`src/rtl/cci_mpf_throttle_pkg.sv`:
```
// Shared types and defaults for the c0 read throttle shim.
//   t_throttle_state : issue FSM states
//   credit_cnt_width : width needed to hold 0..MAX_OUTSTANDING
//   DEF_*            : default parameter values
package cci_mpf_throttle_pkg;

  typedef enum logic [1:0] {
    IDLE    = 2'd0,  // FIFO empty, nothing to issue
    ISSUE   = 2'd1,  // FIFO holds requests and nothing is blocking
    BLOCKED = 2'd2   // MPF almost-full or credits exhausted
  } t_throttle_state;

  localparam int DEF_REQ_WIDTH       = 64;
  localparam int DEF_RSP_WIDTH       = 528;
  localparam int DEF_MAX_OUTSTANDING = 128;
  localparam int DEF_FIFO_DEPTH      = 16;
  localparam int DEF_ALMFULL_SLACK   = 8;

  function automatic int credit_cnt_width(input int max_outstanding);
    return $clog2(max_outstanding + 1);
  endfunction

endpackage

```
`src/rtl/cci_mpf_shim_rd_throttle_if.sv`:
```
// c0 read channel bundle between AFU, throttle shim and MPF.
//   slave  : the shim's view (takes AFU requests and MPF responses)
//   master : the environment's view (AFU + MPF side)
interface cci_mpf_shim_rd_throttle_if
  import cci_mpf_throttle_pkg::*;
#(
  parameter int REQ_WIDTH = DEF_REQ_WIDTH,
  parameter int RSP_WIDTH = DEF_RSP_WIDTH
);
  logic                 afu_c0_req_valid;
  logic [REQ_WIDTH-1:0] afu_c0_req;
  logic                 afu_c0_almfull;
  logic                 mpf_c0_req_valid;
  logic [REQ_WIDTH-1:0] mpf_c0_req;
  logic                 mpf_c0_almfull;
  logic                 mpf_c0_rsp_valid;
  logic [RSP_WIDTH-1:0] mpf_c0_rsp;
  logic                 afu_c0_rsp_valid;
  logic [RSP_WIDTH-1:0] afu_c0_rsp;

  modport slave (
    input  afu_c0_req_valid, afu_c0_req, mpf_c0_almfull, mpf_c0_rsp_valid, mpf_c0_rsp,
    output afu_c0_almfull, mpf_c0_req_valid, mpf_c0_req, afu_c0_rsp_valid, afu_c0_rsp
  );

  modport master (
    output afu_c0_req_valid, afu_c0_req, mpf_c0_almfull, mpf_c0_rsp_valid, mpf_c0_rsp,
    input  afu_c0_almfull, mpf_c0_req_valid, mpf_c0_req, afu_c0_rsp_valid, afu_c0_rsp
  );
endinterface

```
`src/rtl/cci_mpf_throttle_fifo.sv`:
```
// Skid FIFO for read request headers (LUTRAM storage, asynchronous head read).
//   clk, reset   : clock, synchronous active-high reset
//   enq_i        : write enq_data_i (dropped if full)
//   deq_i        : pop the head (ignored if empty)
//   deq_data_o   : current head entry
//   count_next_o : occupancy after this cycle's enqueue/dequeue
//   empty_o      : no entries held
module cci_mpf_throttle_fifo #(
  parameter int WIDTH = 64,
  parameter int DEPTH = 16
) (
  input  logic                     clk,
  input  logic                     reset,
  input  logic                     enq_i,
  input  logic [WIDTH-1:0]         enq_data_i,
  input  logic                     deq_i,
  output logic [WIDTH-1:0]         deq_data_o,
  output logic [$clog2(DEPTH):0]   count_next_o,
  output logic                     empty_o
);
  localparam int AW = $clog2(DEPTH);
  localparam int CW = AW + 1;

  logic [WIDTH-1:0] mem_q [DEPTH];
  logic [AW-1:0]    wr_ptr_q, rd_ptr_q;
  logic [CW-1:0]    count_q, count_d;
  logic             full, do_enq, do_deq;

  assign full    = (count_q == CW'(DEPTH));
  assign empty_o = (count_q == '0);
  assign do_enq  = enq_i && !full;
  assign do_deq  = deq_i && !empty_o;
  assign count_d = count_q + CW'(do_enq) - CW'(do_deq);

  assign deq_data_o   = mem_q[rd_ptr_q];
  assign count_next_o = count_d;

  // NOTE: state is updated with non-blocking assignments so every register
  // samples the pre-edge values, independent of statement order.
  always_ff @(posedge clk) begin
    if (reset) begin
      wr_ptr_q <= '0;
      rd_ptr_q <= '0;
      count_q  <= '0;
    end else begin
      // Pointers are AW bits wide, so they wrap modulo DEPTH on their own.
      if (do_enq) wr_ptr_q <= wr_ptr_q + 1'b1;
      if (do_deq) rd_ptr_q <= rd_ptr_q + 1'b1;
      count_q <= count_d;
    end
  end

  // NOTE: storage has no reset; the count and pointers alone define which
  // entries are valid, and a reset port would stop LUTRAM mapping.
  always_ff @(posedge clk) begin
    if (do_enq) mem_q[wr_ptr_q] <= enq_data_i;
  end

`ifndef SYNTHESIS
  a_no_overflow: assert property (@(posedge clk) disable iff (reset) !(enq_i && full))
    else $error("read request written into a full throttle FIFO; request dropped");
`endif

endmodule

```
`src/rtl/cci_mpf_shim_rd_throttle.sv`:
```
// Caps outstanding c0 reads into MPF at MAX_OUTSTANDING. AFU requests land in a
// skid FIFO (almost-full back-pressure), issue one per cycle while credits and MPF
// allow, and each in-order MPF response is forwarded (1 cycle) and returns a credit.
//   clk, reset   : clock, synchronous active-high reset
//   bus          : c0 request/response channel (slave modport)
//   rd_in_flight : reads issued to MPF and not yet answered
//   stall_cycles : saturating count of cycles with queued requests but no issue
module cci_mpf_shim_rd_throttle
  import cci_mpf_throttle_pkg::*;
#(
  parameter int REQ_WIDTH       = DEF_REQ_WIDTH,
  parameter int RSP_WIDTH       = DEF_RSP_WIDTH,
  parameter int MAX_OUTSTANDING = DEF_MAX_OUTSTANDING,
  parameter int FIFO_DEPTH      = DEF_FIFO_DEPTH,
  parameter int ALMFULL_SLACK   = DEF_ALMFULL_SLACK
) (
  input  logic                                          clk,
  input  logic                                          reset,
  cci_mpf_shim_rd_throttle_if.slave                     bus,
  output logic [credit_cnt_width(MAX_OUTSTANDING)-1:0]  rd_in_flight,
  output logic [31:0]                                   stall_cycles
);
  localparam int IFW   = credit_cnt_width(MAX_OUTSTANDING);
  localparam int CNT_W = $clog2(FIFO_DEPTH) + 1;

  logic [REQ_WIDTH-1:0] fifo_head;
  logic [CNT_W-1:0]     fifo_count_d;
  logic                 fifo_empty;

  t_throttle_state      state_q;
  logic                 pop, drained_next, blocked_next;
  logic [IFW-1:0]       in_flight_q, in_flight_d;
  logic [31:0]          stall_q, stall_d;
  logic                 almfull_q, req_valid_q, rsp_valid_q;
  logic [REQ_WIDTH-1:0] req_q;
  logic [RSP_WIDTH-1:0] rsp_q;

  cci_mpf_throttle_fifo #(.WIDTH(REQ_WIDTH), .DEPTH(FIFO_DEPTH)) u_fifo (
    .clk          (clk),
    .reset        (reset),
    .enq_i        (bus.afu_c0_req_valid),
    .enq_data_i   (bus.afu_c0_req),
    .deq_i        (pop),
    .deq_data_o   (fifo_head),
    .count_next_o (fifo_count_d),
    .empty_o      (fifo_empty)
  );

  // The FSM state is a registered summary; the live almfull and credit terms
  // are re-checked here so a release takes effect in the same cycle.
  assign pop = (state_q != IDLE) && !fifo_empty && !bus.mpf_c0_almfull &&
               (in_flight_q < IFW'(MAX_OUTSTANDING));

  // NOTE: every always_comb output gets a default first, so no path leaves it
  // unassigned and no latch is inferred.
  always_comb begin
    in_flight_d = in_flight_q;
    if (pop && !bus.mpf_c0_rsp_valid) begin
      in_flight_d = in_flight_q + IFW'(1);
    end else if (!pop && bus.mpf_c0_rsp_valid && in_flight_q != '0) begin
      // A response with nothing in flight is stale (pre-reset): hold at 0.
      in_flight_d = in_flight_q - IFW'(1);
    end

    stall_d = stall_q;
    if (!fifo_empty && !pop && stall_q != '1) stall_d = stall_q + 32'd1;
  end

  assign drained_next = (fifo_count_d == '0);
  assign blocked_next = bus.mpf_c0_almfull || (in_flight_d >= IFW'(MAX_OUTSTANDING));

  always_ff @(posedge clk) begin
    if (reset) begin
      state_q <= IDLE;
    end else begin
      case (state_q)
        IDLE:    if (!drained_next) state_q <= blocked_next ? BLOCKED : ISSUE;
        ISSUE:   if (drained_next) state_q <= IDLE;
                 else if (blocked_next) state_q <= BLOCKED;
        BLOCKED: if (drained_next) state_q <= IDLE;
                 else if (!blocked_next) state_q <= ISSUE;
        default: state_q <= IDLE;
      endcase
    end
  end

  always_ff @(posedge clk) begin
    if (reset) begin
      almfull_q   <= 1'b1;
      req_valid_q <= 1'b0;
      rsp_valid_q <= 1'b0;
      in_flight_q <= '0;
      stall_q     <= '0;
    end else begin
      almfull_q   <= (fifo_count_d >= CNT_W'(FIFO_DEPTH - ALMFULL_SLACK));
      req_valid_q <= pop;
      rsp_valid_q <= bus.mpf_c0_rsp_valid;
      in_flight_q <= in_flight_d;
      stall_q     <= stall_d;
    end
  end

  // Payload registers are qualified by their valids and need no reset.
  always_ff @(posedge clk) begin
    if (pop) req_q <= fifo_head;
    rsp_q <= bus.mpf_c0_rsp;
  end

  assign bus.afu_c0_almfull   = almfull_q;
  assign bus.mpf_c0_req_valid = req_valid_q;
  assign bus.mpf_c0_req       = req_q;
  assign bus.afu_c0_rsp_valid = rsp_valid_q;
  assign bus.afu_c0_rsp       = rsp_q;
  assign rd_in_flight         = in_flight_q;
  assign stall_cycles         = stall_q;

`ifndef SYNTHESIS
  always @(posedge clk) begin
    if (!reset && bus.mpf_c0_rsp_valid && in_flight_q == '0)
      $warning("stale c0 read response with no reads in flight; forwarded");
  end

  a_credit_cap: assert property (@(posedge clk) disable iff (reset)
    in_flight_q <= IFW'(MAX_OUTSTANDING))
    else $error("rd_in_flight above MAX_OUTSTANDING");
`endif

endmodule

```
`src/flat_wrapper.sv`:
```
// flat-port wrapper written by rule: the top's interface ports become plain ports
module cci_mpf_shim_rd_throttle_flat import cci_mpf_throttle_pkg::*;
#(
  parameter int REQ_WIDTH       = DEF_REQ_WIDTH,
  parameter int RSP_WIDTH       = DEF_RSP_WIDTH,
  parameter int MAX_OUTSTANDING = DEF_MAX_OUTSTANDING,
  parameter int FIFO_DEPTH      = DEF_FIFO_DEPTH,
  parameter int ALMFULL_SLACK   = DEF_ALMFULL_SLACK
)
  (clk, reset, rd_in_flight, stall_cycles, bus_afu_c0_req_valid, bus_afu_c0_req, bus_mpf_c0_almfull, bus_mpf_c0_rsp_valid, bus_mpf_c0_rsp, bus_afu_c0_almfull, bus_mpf_c0_req_valid, bus_mpf_c0_req, bus_afu_c0_rsp_valid, bus_afu_c0_rsp);
  cci_mpf_shim_rd_throttle_if #(.REQ_WIDTH(REQ_WIDTH), .RSP_WIDTH(RSP_WIDTH)) bus_i ();
  input  logic clk;
  input  logic reset;
  output logic [credit_cnt_width(MAX_OUTSTANDING)-1:0] rd_in_flight;
  output logic [31:0] stall_cycles;
  input wire logic [$bits(bus_i.afu_c0_req_valid)-1:0] bus_afu_c0_req_valid;
  input wire logic [$bits(bus_i.afu_c0_req)-1:0] bus_afu_c0_req;
  input wire logic [$bits(bus_i.mpf_c0_almfull)-1:0] bus_mpf_c0_almfull;
  input wire logic [$bits(bus_i.mpf_c0_rsp_valid)-1:0] bus_mpf_c0_rsp_valid;
  input wire logic [$bits(bus_i.mpf_c0_rsp)-1:0] bus_mpf_c0_rsp;
  output wire logic [$bits(bus_i.afu_c0_almfull)-1:0] bus_afu_c0_almfull;
  output wire logic [$bits(bus_i.mpf_c0_req_valid)-1:0] bus_mpf_c0_req_valid;
  output wire logic [$bits(bus_i.mpf_c0_req)-1:0] bus_mpf_c0_req;
  output wire logic [$bits(bus_i.afu_c0_rsp_valid)-1:0] bus_afu_c0_rsp_valid;
  output wire logic [$bits(bus_i.afu_c0_rsp)-1:0] bus_afu_c0_rsp;
  assign bus_i.afu_c0_req_valid = bus_afu_c0_req_valid;
  assign bus_i.afu_c0_req = bus_afu_c0_req;
  assign bus_i.mpf_c0_almfull = bus_mpf_c0_almfull;
  assign bus_i.mpf_c0_rsp_valid = bus_mpf_c0_rsp_valid;
  assign bus_i.mpf_c0_rsp = bus_mpf_c0_rsp;
  assign bus_afu_c0_almfull = bus_i.afu_c0_almfull;
  assign bus_mpf_c0_req_valid = bus_i.mpf_c0_req_valid;
  assign bus_mpf_c0_req = bus_i.mpf_c0_req;
  assign bus_afu_c0_rsp_valid = bus_i.afu_c0_rsp_valid;
  assign bus_afu_c0_rsp = bus_i.afu_c0_rsp;
  cci_mpf_shim_rd_throttle #(.REQ_WIDTH(REQ_WIDTH), .RSP_WIDTH(RSP_WIDTH), .MAX_OUTSTANDING(MAX_OUTSTANDING), .FIFO_DEPTH(FIFO_DEPTH), .ALMFULL_SLACK(ALMFULL_SLACK)) u_core (.clk(clk), .reset(reset), .bus(bus_i), .rd_in_flight(rd_in_flight), .stall_cycles(stall_cycles));
endmodule
```
`config.mk`:
```
export PLATFORM = asap7
export DESIGN_NAME = cci_mpf_shim_rd_throttle_flat
export DESIGN_NICKNAME = d
export VERILOG_FILES = /design/src/rtl/cci_mpf_throttle_pkg.sv /design/src/rtl/cci_mpf_shim_rd_throttle_if.sv /design/src/rtl/cci_mpf_throttle_fifo.sv /design/src/rtl/cci_mpf_shim_rd_throttle.sv /design/src/flat_wrapper.sv
export SDC_FILE = /design/constraint.sdc
export NUM_CORES = 1
export LEC_CHECK = 0
export ABC_AREA = 1
export ABC_CLOCK_PERIOD_IN_PS = 990
export BUFFER_PORTS_ARGS = -buffer_cell BUFx4_ASAP7_75t_R
export CORE_ASPECT_RATIO = 0.6
export CORE_MARGIN = 1
export CORE_UTILIZATION = 49
export CORNER = TC
export DETAILED_ROUTE_END_ITERATION = 8
export PLACE_DENSITY = 0.71
export SLEW_MARGIN = 25
export SYNTH_ARGS = -nofsm -noshare
export SYNTH_HDL_FRONTEND = slang
export SYNTH_HIERARCHICAL = 1
export SYNTH_MINIMUM_KEEP_SIZE = 0
export SYNTH_SLANG_ARGS = --single-unit
```
`constraint.sdc`:
```
# times in ps, capacitances in fF
create_clock -name clk -period 990 [get_ports clk]
set_input_delay 0 -clock clk [delete_from_list [all_inputs] [get_ports clk]]
set_output_delay 0 -clock clk [all_outputs]
set_load 3 [all_outputs]
```
==> qor.csv, run 1 <==
stage,metric,value,unit
status,status,"complete, no violations",
floorplan,core_area,2198,µm²
routing,dr_total_vias,98760,
timing,setup_viol,0,
timing,relSlewSlack,0.1127,
critical_path,critPathLaunchType,flip-flop,
routing,vias_per_cell,7.134,
hold_path,min_path_type,input port to flip-flop,
pwr,power_switching,2175,µW
routing,wirelength,38960,µm
clocking,cts_buffers,83,
synth,yosysSeqAreaShare,0.4504,
routing,dr.pass1.iters,5,
placed_design,hpwlAfterDp,19920,µm
floorplan,die_h,38.47,µm
timing,rsz0062_at_grt,no,
floorplan,design.die.area,2415,µm²
clocking,cts-root-buf,BUFx16f,
synth,yosys_warnings,34,
global_route,grtUsagem3,0.3114,
clocking,cts-htree-levels,3,
global_route,overflow,0,
placed_design,port_buffers,1231,
synth,synth_nets,9342,
global_route,track_usage,0.1605,
critical_path,criticalPathCategory,flip-flop to flip-flop,
synth,ys_ff_latch,1678,
pwr,p_leak,1.463,µW
routing,route.antenna.remaining_nets,0,
finish,fin_util,0.6944,
critical_path,startpoint,u_core/u_fifo/wr_ptr_q[2],
global_route,grt_pass1_wl,47980,µm
hold_path,hp-start,bus_mpf_c0_rsp[33],
critical_path,slowest_delay,93,ps
finish,n_fill_cell,9926,
critical_path,cpMaxStageDelayCell,DFFHQNx1,
routing,drt-wirelength-per-cell,2.814,µm
timing,fin_crit_sh,0.6180,
finish,final_cell_mix,"BUFx2 (3,808), INVx1 (1,692), DFFHQNx1 (1,674), BUFx4 (1,231), NOR2x1 (1,162)",
timing,max_freq,1.634,GHz
floorplan,rows,134,
clocking,cts_resized,0,
pwr,p_clk_frac,0.264,
clocking,clock-sinks,1678,
timing,period_needed,611.8,ps
routing,drt_iter0_markers,1475,
synth,synth_top_cell_by_area,DFFHQNx1,
pwr,p_seq_frac,0.396,
global_route,gr-usage-m2,0.3752,
timing,skew,13.21,ps
timing,worst_pin_slew,283.9,ps
routing,drc,0,
critical_path,arrival,710,ps
pwr,internal_power,4602,µW
timing,drv_slew,0,
clocking,clk_pin_slew_worst_paths,22,ps
critical_path,crit_chain,INVx1 -> NAND2x1 -> NOR2x2 -> BUFx6f -> BUFx24 -> BUFx3 -> AOI21x1 -> NOR2x1 -> BUFx2,
synth,yosysUniqueCellTypes,31,
finish,antenna_cells,0,
pwr,comb_power_share,0.340,
synth,synthesis.area,1086,µm²
finish,syn_to_final_growth,40.51,%
pwr,switching_share,0.3209,
clocking,clk_latency,108,ps
synth,syn_inst,8744,
finish,layout_commonest_cell,BUFx2,
finish,layout-drive-gt1-share,0.4310,
job,max_cap_viol_count,0,
timing,finalHoldViolations,0,
clocking,cts_tree,built,
critical_path,critical_path.endpoint_type,flip-flop,
global_route,busiest_layer,M2,
finish,final_nets,13970,
global_route,grt_max_degree,154,
critical_path,cp.required,1089,ps
synth,syn_area_per_cell,0.1242,µm²
global_route,grt_pass1_vias,80060,
synth,netlist_top_cells_area,"DFFHQNx1 (45%), OAI21x1 (11%), NOR2x1 (9.4%)",
pwr,cellPowerDensity,4441,nW/µm²
global_route,grt.m4_usage,0.05047,
placed_design,place.gp.congestion,0.7903,
timing,setup_tns,0,ps
synth,netlist.area_leader.share,0.4504,
floorplan,initial_core_util,0.4942,
critical_path,cp_max_fo,40,
pwr,ir_worst_vdd,0.003410,V
floorplan,die_w,62.78,µm
critical_path,timing.rr.start,u_core/u_fifo/wr_ptr_q[2],
clocking,cts.path.max_buffers,3,
floorplan,ios,1232,
worst max-delay path, delay by kind of cell, from the launching register on:
family / cells / cell delay [ps]
buffers and inverters: 5 / 259
AOI/OAI and AO/OA: 1 / 35
DFF: 1 / 93
and+or+nand+nor: 3 / 110
layer usage:
metal	share of wire	wire, µm
M2	0.31	12210
M3	0.48	18750
M4	0.13	5059
M5	0.072	2789
M6	0.0021	81
M7	0.0017	65
cell usage after synthesis:
| cell | count |
|---|---|
| NOR3x1 | 6 |
| OR3x1 | 5 |
| AO21x1 | 847 |
| XNOR2x2 | 2 |
| BUFx5 | 7 |
| OAI22x1 | 1 |
| BUFx6f | 44 |
| AOI21x1 | 706 |
| DFFHQNx1 | 1678 |
| NAND2x1 | 444 |
| AOI221x1 | 1 |
| NAND3x1 | 16 |
| OR2x2 | 1 |
| NOR2x1 | 1162 |
| AND2x2 | 178 |
| OR5x1 | 1 |
| XOR2x2 | 14 |
| FAx1 | 1 |
| OAI21x1 | 1000 |
| AOI211x1 | 3 |
| INVx1 | 1701 |
| AND4x1 | 4 |
| BUFx2 | 508 |
| BUFx3 | 62 |
| AND3x1 | 83 |
| BUFx4 | 2 |
| OR4x1 | 2 |
| INVx2 | 5 |
| NAND2x2 | 13 |
| OA21x2 | 237 |
| NOR2x2 | 10 |
flip-flops by register name, summed over array words and instances (netlist names), named ones only:
register / count
u_core/stall_cycles: 32
u_core/u_fifo/count_q: 5
u_core/bus.mpf_c0_req_valid: 1
u_core/u_fifo/rd_ptr_q: 4
u_core/rd_in_flight: 8
u_core/bus.mpf_c0_req: 64
u_core/bus.afu_c0_rsp_valid: 1
u_core/state_q: 2
u_core/u_fifo/wr_ptr_q: 4
u_core/bus.afu_c0_rsp: 528
u_core/bus.afu_c0_almfull: 1
u_core/u_fifo/mem_q: 1024
final cells by class:
cell class                 count  area, µm²  area share
sequential                  1678      489.4      0.3207
multi-input combinational   4737      472.4      0.3095
timing repair buffer        5170      429.0      0.2811
inverter                    1706      75.04     0.04917
clock buffer                 122      45.02     0.02950
tap                          404      11.78    0.007718
clock inverter                28      3.660    0.002398
per-stage QoR:
step                      total power, µW  cell area (µm²)  setup slack, ps  hold WS [ps]  instances
after floorplan                      4306             1086            463.9        -10.61       8744
after global placement               4672             1185            404.2         12.90       9851
after detailed placement             4695             1188            412.7         12.96       9861
after CTS                            6554             1383            386.6        -83.52      12020
after global routing                 6925             1526            359.2        -2.768      13850
final                                6779             1526            378.2         1.395      13850
power groups by stage:
stage | Combinational, µW | Clock, µW | Sequential (µW)
after floorplan | 1580 | 0 | 2720
after global placement | 1930 | 0 | 2750
after detailed placement | 1950 | 0 | 2750
after CTS | 2110 | 1770 | 2680
after global routing | 2390 | 1840 | 2700
final | 2310 | 1790 | 2680
final timing paths:
check | end | slack (ps) | cells after the start
max reg2reg | u_core/u_fifo/mem_q[4][56] | 378 | 9
max | u_core/u_fifo/mem_q[4][56] | 378 | 9
min reg2reg | u_core/u_fifo/mem_q[15][31] | 51 | 1
min | u_core/bus.afu_c0_rsp[33] | 1 | 7
kinds of logic after synthesis:
group,count (synthesis),synth area share
AOI/OAI and AO/OA,2795,0.2745
buffers and inverters,2329,0.1147
and+or+nand+nor,1925,0.1578
DFF,1678,0.4504
xor gates and xnor gates,16,0.002362
adders and majority gates,1,0.0001879
what timing repair did:
item,4_1_cts,5_1_grt
hold buffers,2005,1797
setup buffers,0,0
hold endpoints to repair,1620,431
(Power assumes the default switching activity.)
==> run 2, diff against run 1 <==
- ABC_CLOCK_PERIOD_IN_PS: 990 -> 520
- PLACE_DENSITY: 0.71 -> 0.74
- clock period: 990 -> 520 ps (I/O delays scaled with it)
==> run 2 against run 1 <==
Critical path type unchanged. Routed wire length down 0.69%. Count of clock-buffer cells in the layout fell by 2. Combinational power increased by 93%. Highest routed layer unchanged. Hold slack better by 8.1 ps. Sequential power increased by 90%. Via count is 0.76% higher. Register-to-register slack got worse by 390 ps. Utilization rose by 0.93 points. Clock skew grew 0.80 ps. The run now ends with slew limit, setup timing unresolved. Sequential share of layout area decreased by 0.42 points.
==> qor.csv, run 2 (synthesis results as in run 1) <==
stage,metric,value,unit
critical_path,cp_common_cell,NAND2x1,
critical_path,ff2ff_setup_slack,-17,ps
floorplan,initial_core_util,0.4942,
routing,route.antenna.remaining_nets,0,
critical_path,cpMaxStageDelayCell,DFFHQNx1,
finish,syn_to_final_growth,42.39,%
pwr,p_leak,1.482,µW
job,max_cap_viol_count,0,
timing,finalHoldViolations,0,
critical_path,slowest_delay,65,ps
finish,final_cell_mix,"BUFx2 (4,058), INVx1 (1,692), DFFHQNx1 (1,674), BUFx4 (1,231), NOR2x1 (1,162)",
clocking,cts_resized,0,
finish,regArea,489.4,µm²
timing,fin_crit_sh,1.032,
routing,drt_iter0_markers,1623,
hold_path,hp-start,bus_mpf_c0_rsp[122],
routing,drc,0,
timing,drv_slew,31,
routing,dr_total_vias,99510,
timing,skew,14.01,ps
hold_path,min_path_type,input port to flip-flop,
finish,n_fill_cell,9811,
placed_design,pre_cts_slack,37.15,ps
hold_path,hold-path-endpoint,u_core/bus.afu_c0_rsp[122],
clocking,clk_latency,106,ps
finish,largest-register,u_core/u_fifo/mem_q,
hold_path,hold_path_depth,7,
finish,multi_input_area,472.4,µm²
critical_path,timing.rr.start,u_core/u_fifo/count_q[3],
clocking,cts_tree,built,
global_route,grt_pass1_vias,81340,
pwr,ir_worst_vdd,0.007372,V
routing,dr.pass1.iters,4,
critical_path,cp_max_fo,4,
timing,max_freq,1.863,GHz
clocking,cts-root-buf,BUFx16f,
routing,drt-wirelength-per-cell,2.740,µm
finish,stdcell_area,1547,µm²
critical_path,r2r-end,u_core/state_q[1],
critical_path,cp.required,618,ps
critical_path,criticalPathCategory,flip-flop to flip-flop,
pwr,power_switching,4154,µW
timing,period_needed,536.7,ps
timing,hold_slack,9.523,ps
clocking,cts-htree-levels,3,
status,status,finished with violations,
critical_path,crit_chain,NAND2x1 -> INVx1 -> NAND2x1 -> NOR2x1 -> INVx2 -> NAND2x1 -> INVx1 -> INVx1 -> AOI21x1 -> XOR2x2 -> NAND2x1 -> FAx1 -> NOR2x1 -> AO21x1 -> XOR2x2 -> INVx1 -> OR5x1 -> NAND2x1 -> NOR2x1 -> BUFx2,
critical_path,arrival,635,ps
critical_path,ff2ff_path_depth,20,
floorplan,die_h,38.47,µm
timing,setup_viol,1,
pwr,comb_power_share,0.344,
clocking,clock-sinks,1678,
clocking,cts.path.max_buffers,3,
timing,relSlewSlack,-0.1409,
routing,wirelength,38690,µm
finish,layout_commonest_cell,BUFx2,
global_route,track_usage,0.1585,
floorplan,ios,1232,
placed_design,place_area,1193,µm²
pwr,p_clk_frac,0.263,
floorplan,die_w,62.78,µm
status,violations,"slew limit, setup timing",
critical_path,critPathLaunchType,flip-flop,
floorplan,core_area,2198,µm²
placed_design,hpwlAfterDp,20130,µm
floorplan,rows,134,
global_route,overflow,0,
pwr,internal_power,8820,µW
routing,vias_per_cell,7.048,
timing,timing.final.ws_setup,-16.74,ps
global_route,grt_max_degree,183,
critical_path,critical_path.endpoint_type,flip-flop,
pwr,p_seq_frac,0.393,
finish,final_nets,14250,
timing,worst_pin_slew,365.1,ps
placed_design,port_buffers,1231,
clocking,cts_buffers,83,
floorplan,design.die.area,2415,µm²
finish,largest_reg_flops,1024,
finish,layout-drive-gt1-share,0.4424,
finish,antenna_cells,0,
global_route,grt_pass1_wl,47710,µm
pwr,cellPowerDensity,8389,nW/µm²
clocking,clk_pin_slew_worst_paths,23,ps
placed_design,place.gp.congestion,0.7822,
pwr,switching_share,0.3202,
run 2: layout make-up:
class / instances / share of cell area
clock inverter: 33 / 0.003196
clock buffer: 120 / 0.02874
multi-input combinational: 4737 / 0.3054
inverter: 1706 / 0.04852
tap: 404 / 0.007616
timing repair buffer: 5441 / 0.2901
sequential: 1678 / 0.3164
run 2: critical path, delay by kind of cell (launching register included):
family | cells | cell delay (ps)
xor+xnor | 2 | 67
fa+ha+maj | 1 | 44
flops | 1 | 65
simple gates | 9 | 207
compound gates | 2 | 50
buf+inv | 6 | 90
run 2: per-stage QoR:
step	setup TNS, ps	utilization	total power (µW)	cells
after floorplan	0	-	8197	8744
after global placement	0	0.5426	8901	9889
after detailed placement	0	0.5429	8949	9891
after CTS	0	0.6320	12520	12050
after global routing	-26.79	0.7037	13270	14120
final	-16.74	0.7037	12980	14120
run 2: worst max-delay path by stage:
stage	startpoint	end	slack, ps	cells past startpoint
3_5_place_dp	u_core/u_fifo/count_q[0]	u_core/state_q[0]	37	19
6_report	u_core/u_fifo/count_q[3]	u_core/state_q[1]	-17	20
3_3_place_gp	u_core/u_fifo/count_q[0]	u_core/state_q[0]	28	19
5_1_grt	u_core/u_fifo/count_q[3]	u_core/state_q[1]	-20	20
2_1_floorplan	u_core/u_fifo/count_q[1]	u_core/state_q[0]	2	19
4_1_cts	u_core/u_fifo/count_q[0]	u_core/state_q[1]	20	20
run 2: routing by layer:
metal  routed length, µm  up-vias  GRT usage
M4                  4996     2156    0.05436
M2                 12120    52720     0.3720
M6                    68       16  0.0004287
M7                    37        -          0
M5                  2937       40    0.04382
M3                 18520     7875     0.3073
M1                     -    36700          -
run 2: power by group through the flow:
stage | sequential [µW] | combinational, µW | clock (µW)
after CTS | 5100 | 4040 | 3380
after global routing | 5130 | 4640 | 3500
after detailed placement | 5230 | 3720 | 0
after floorplan | 5180 | 3010 | 0
after global placement | 5220 | 3680 | 0
final | 5100 | 4460 | 3410
run 2: what timing repair did:
item,4_1_cts,5_1_grt
setup endpoints to repair,0,1
hold endpoints to repair,1624,519
setup buffers,0,1
hold buffers,2010,2043
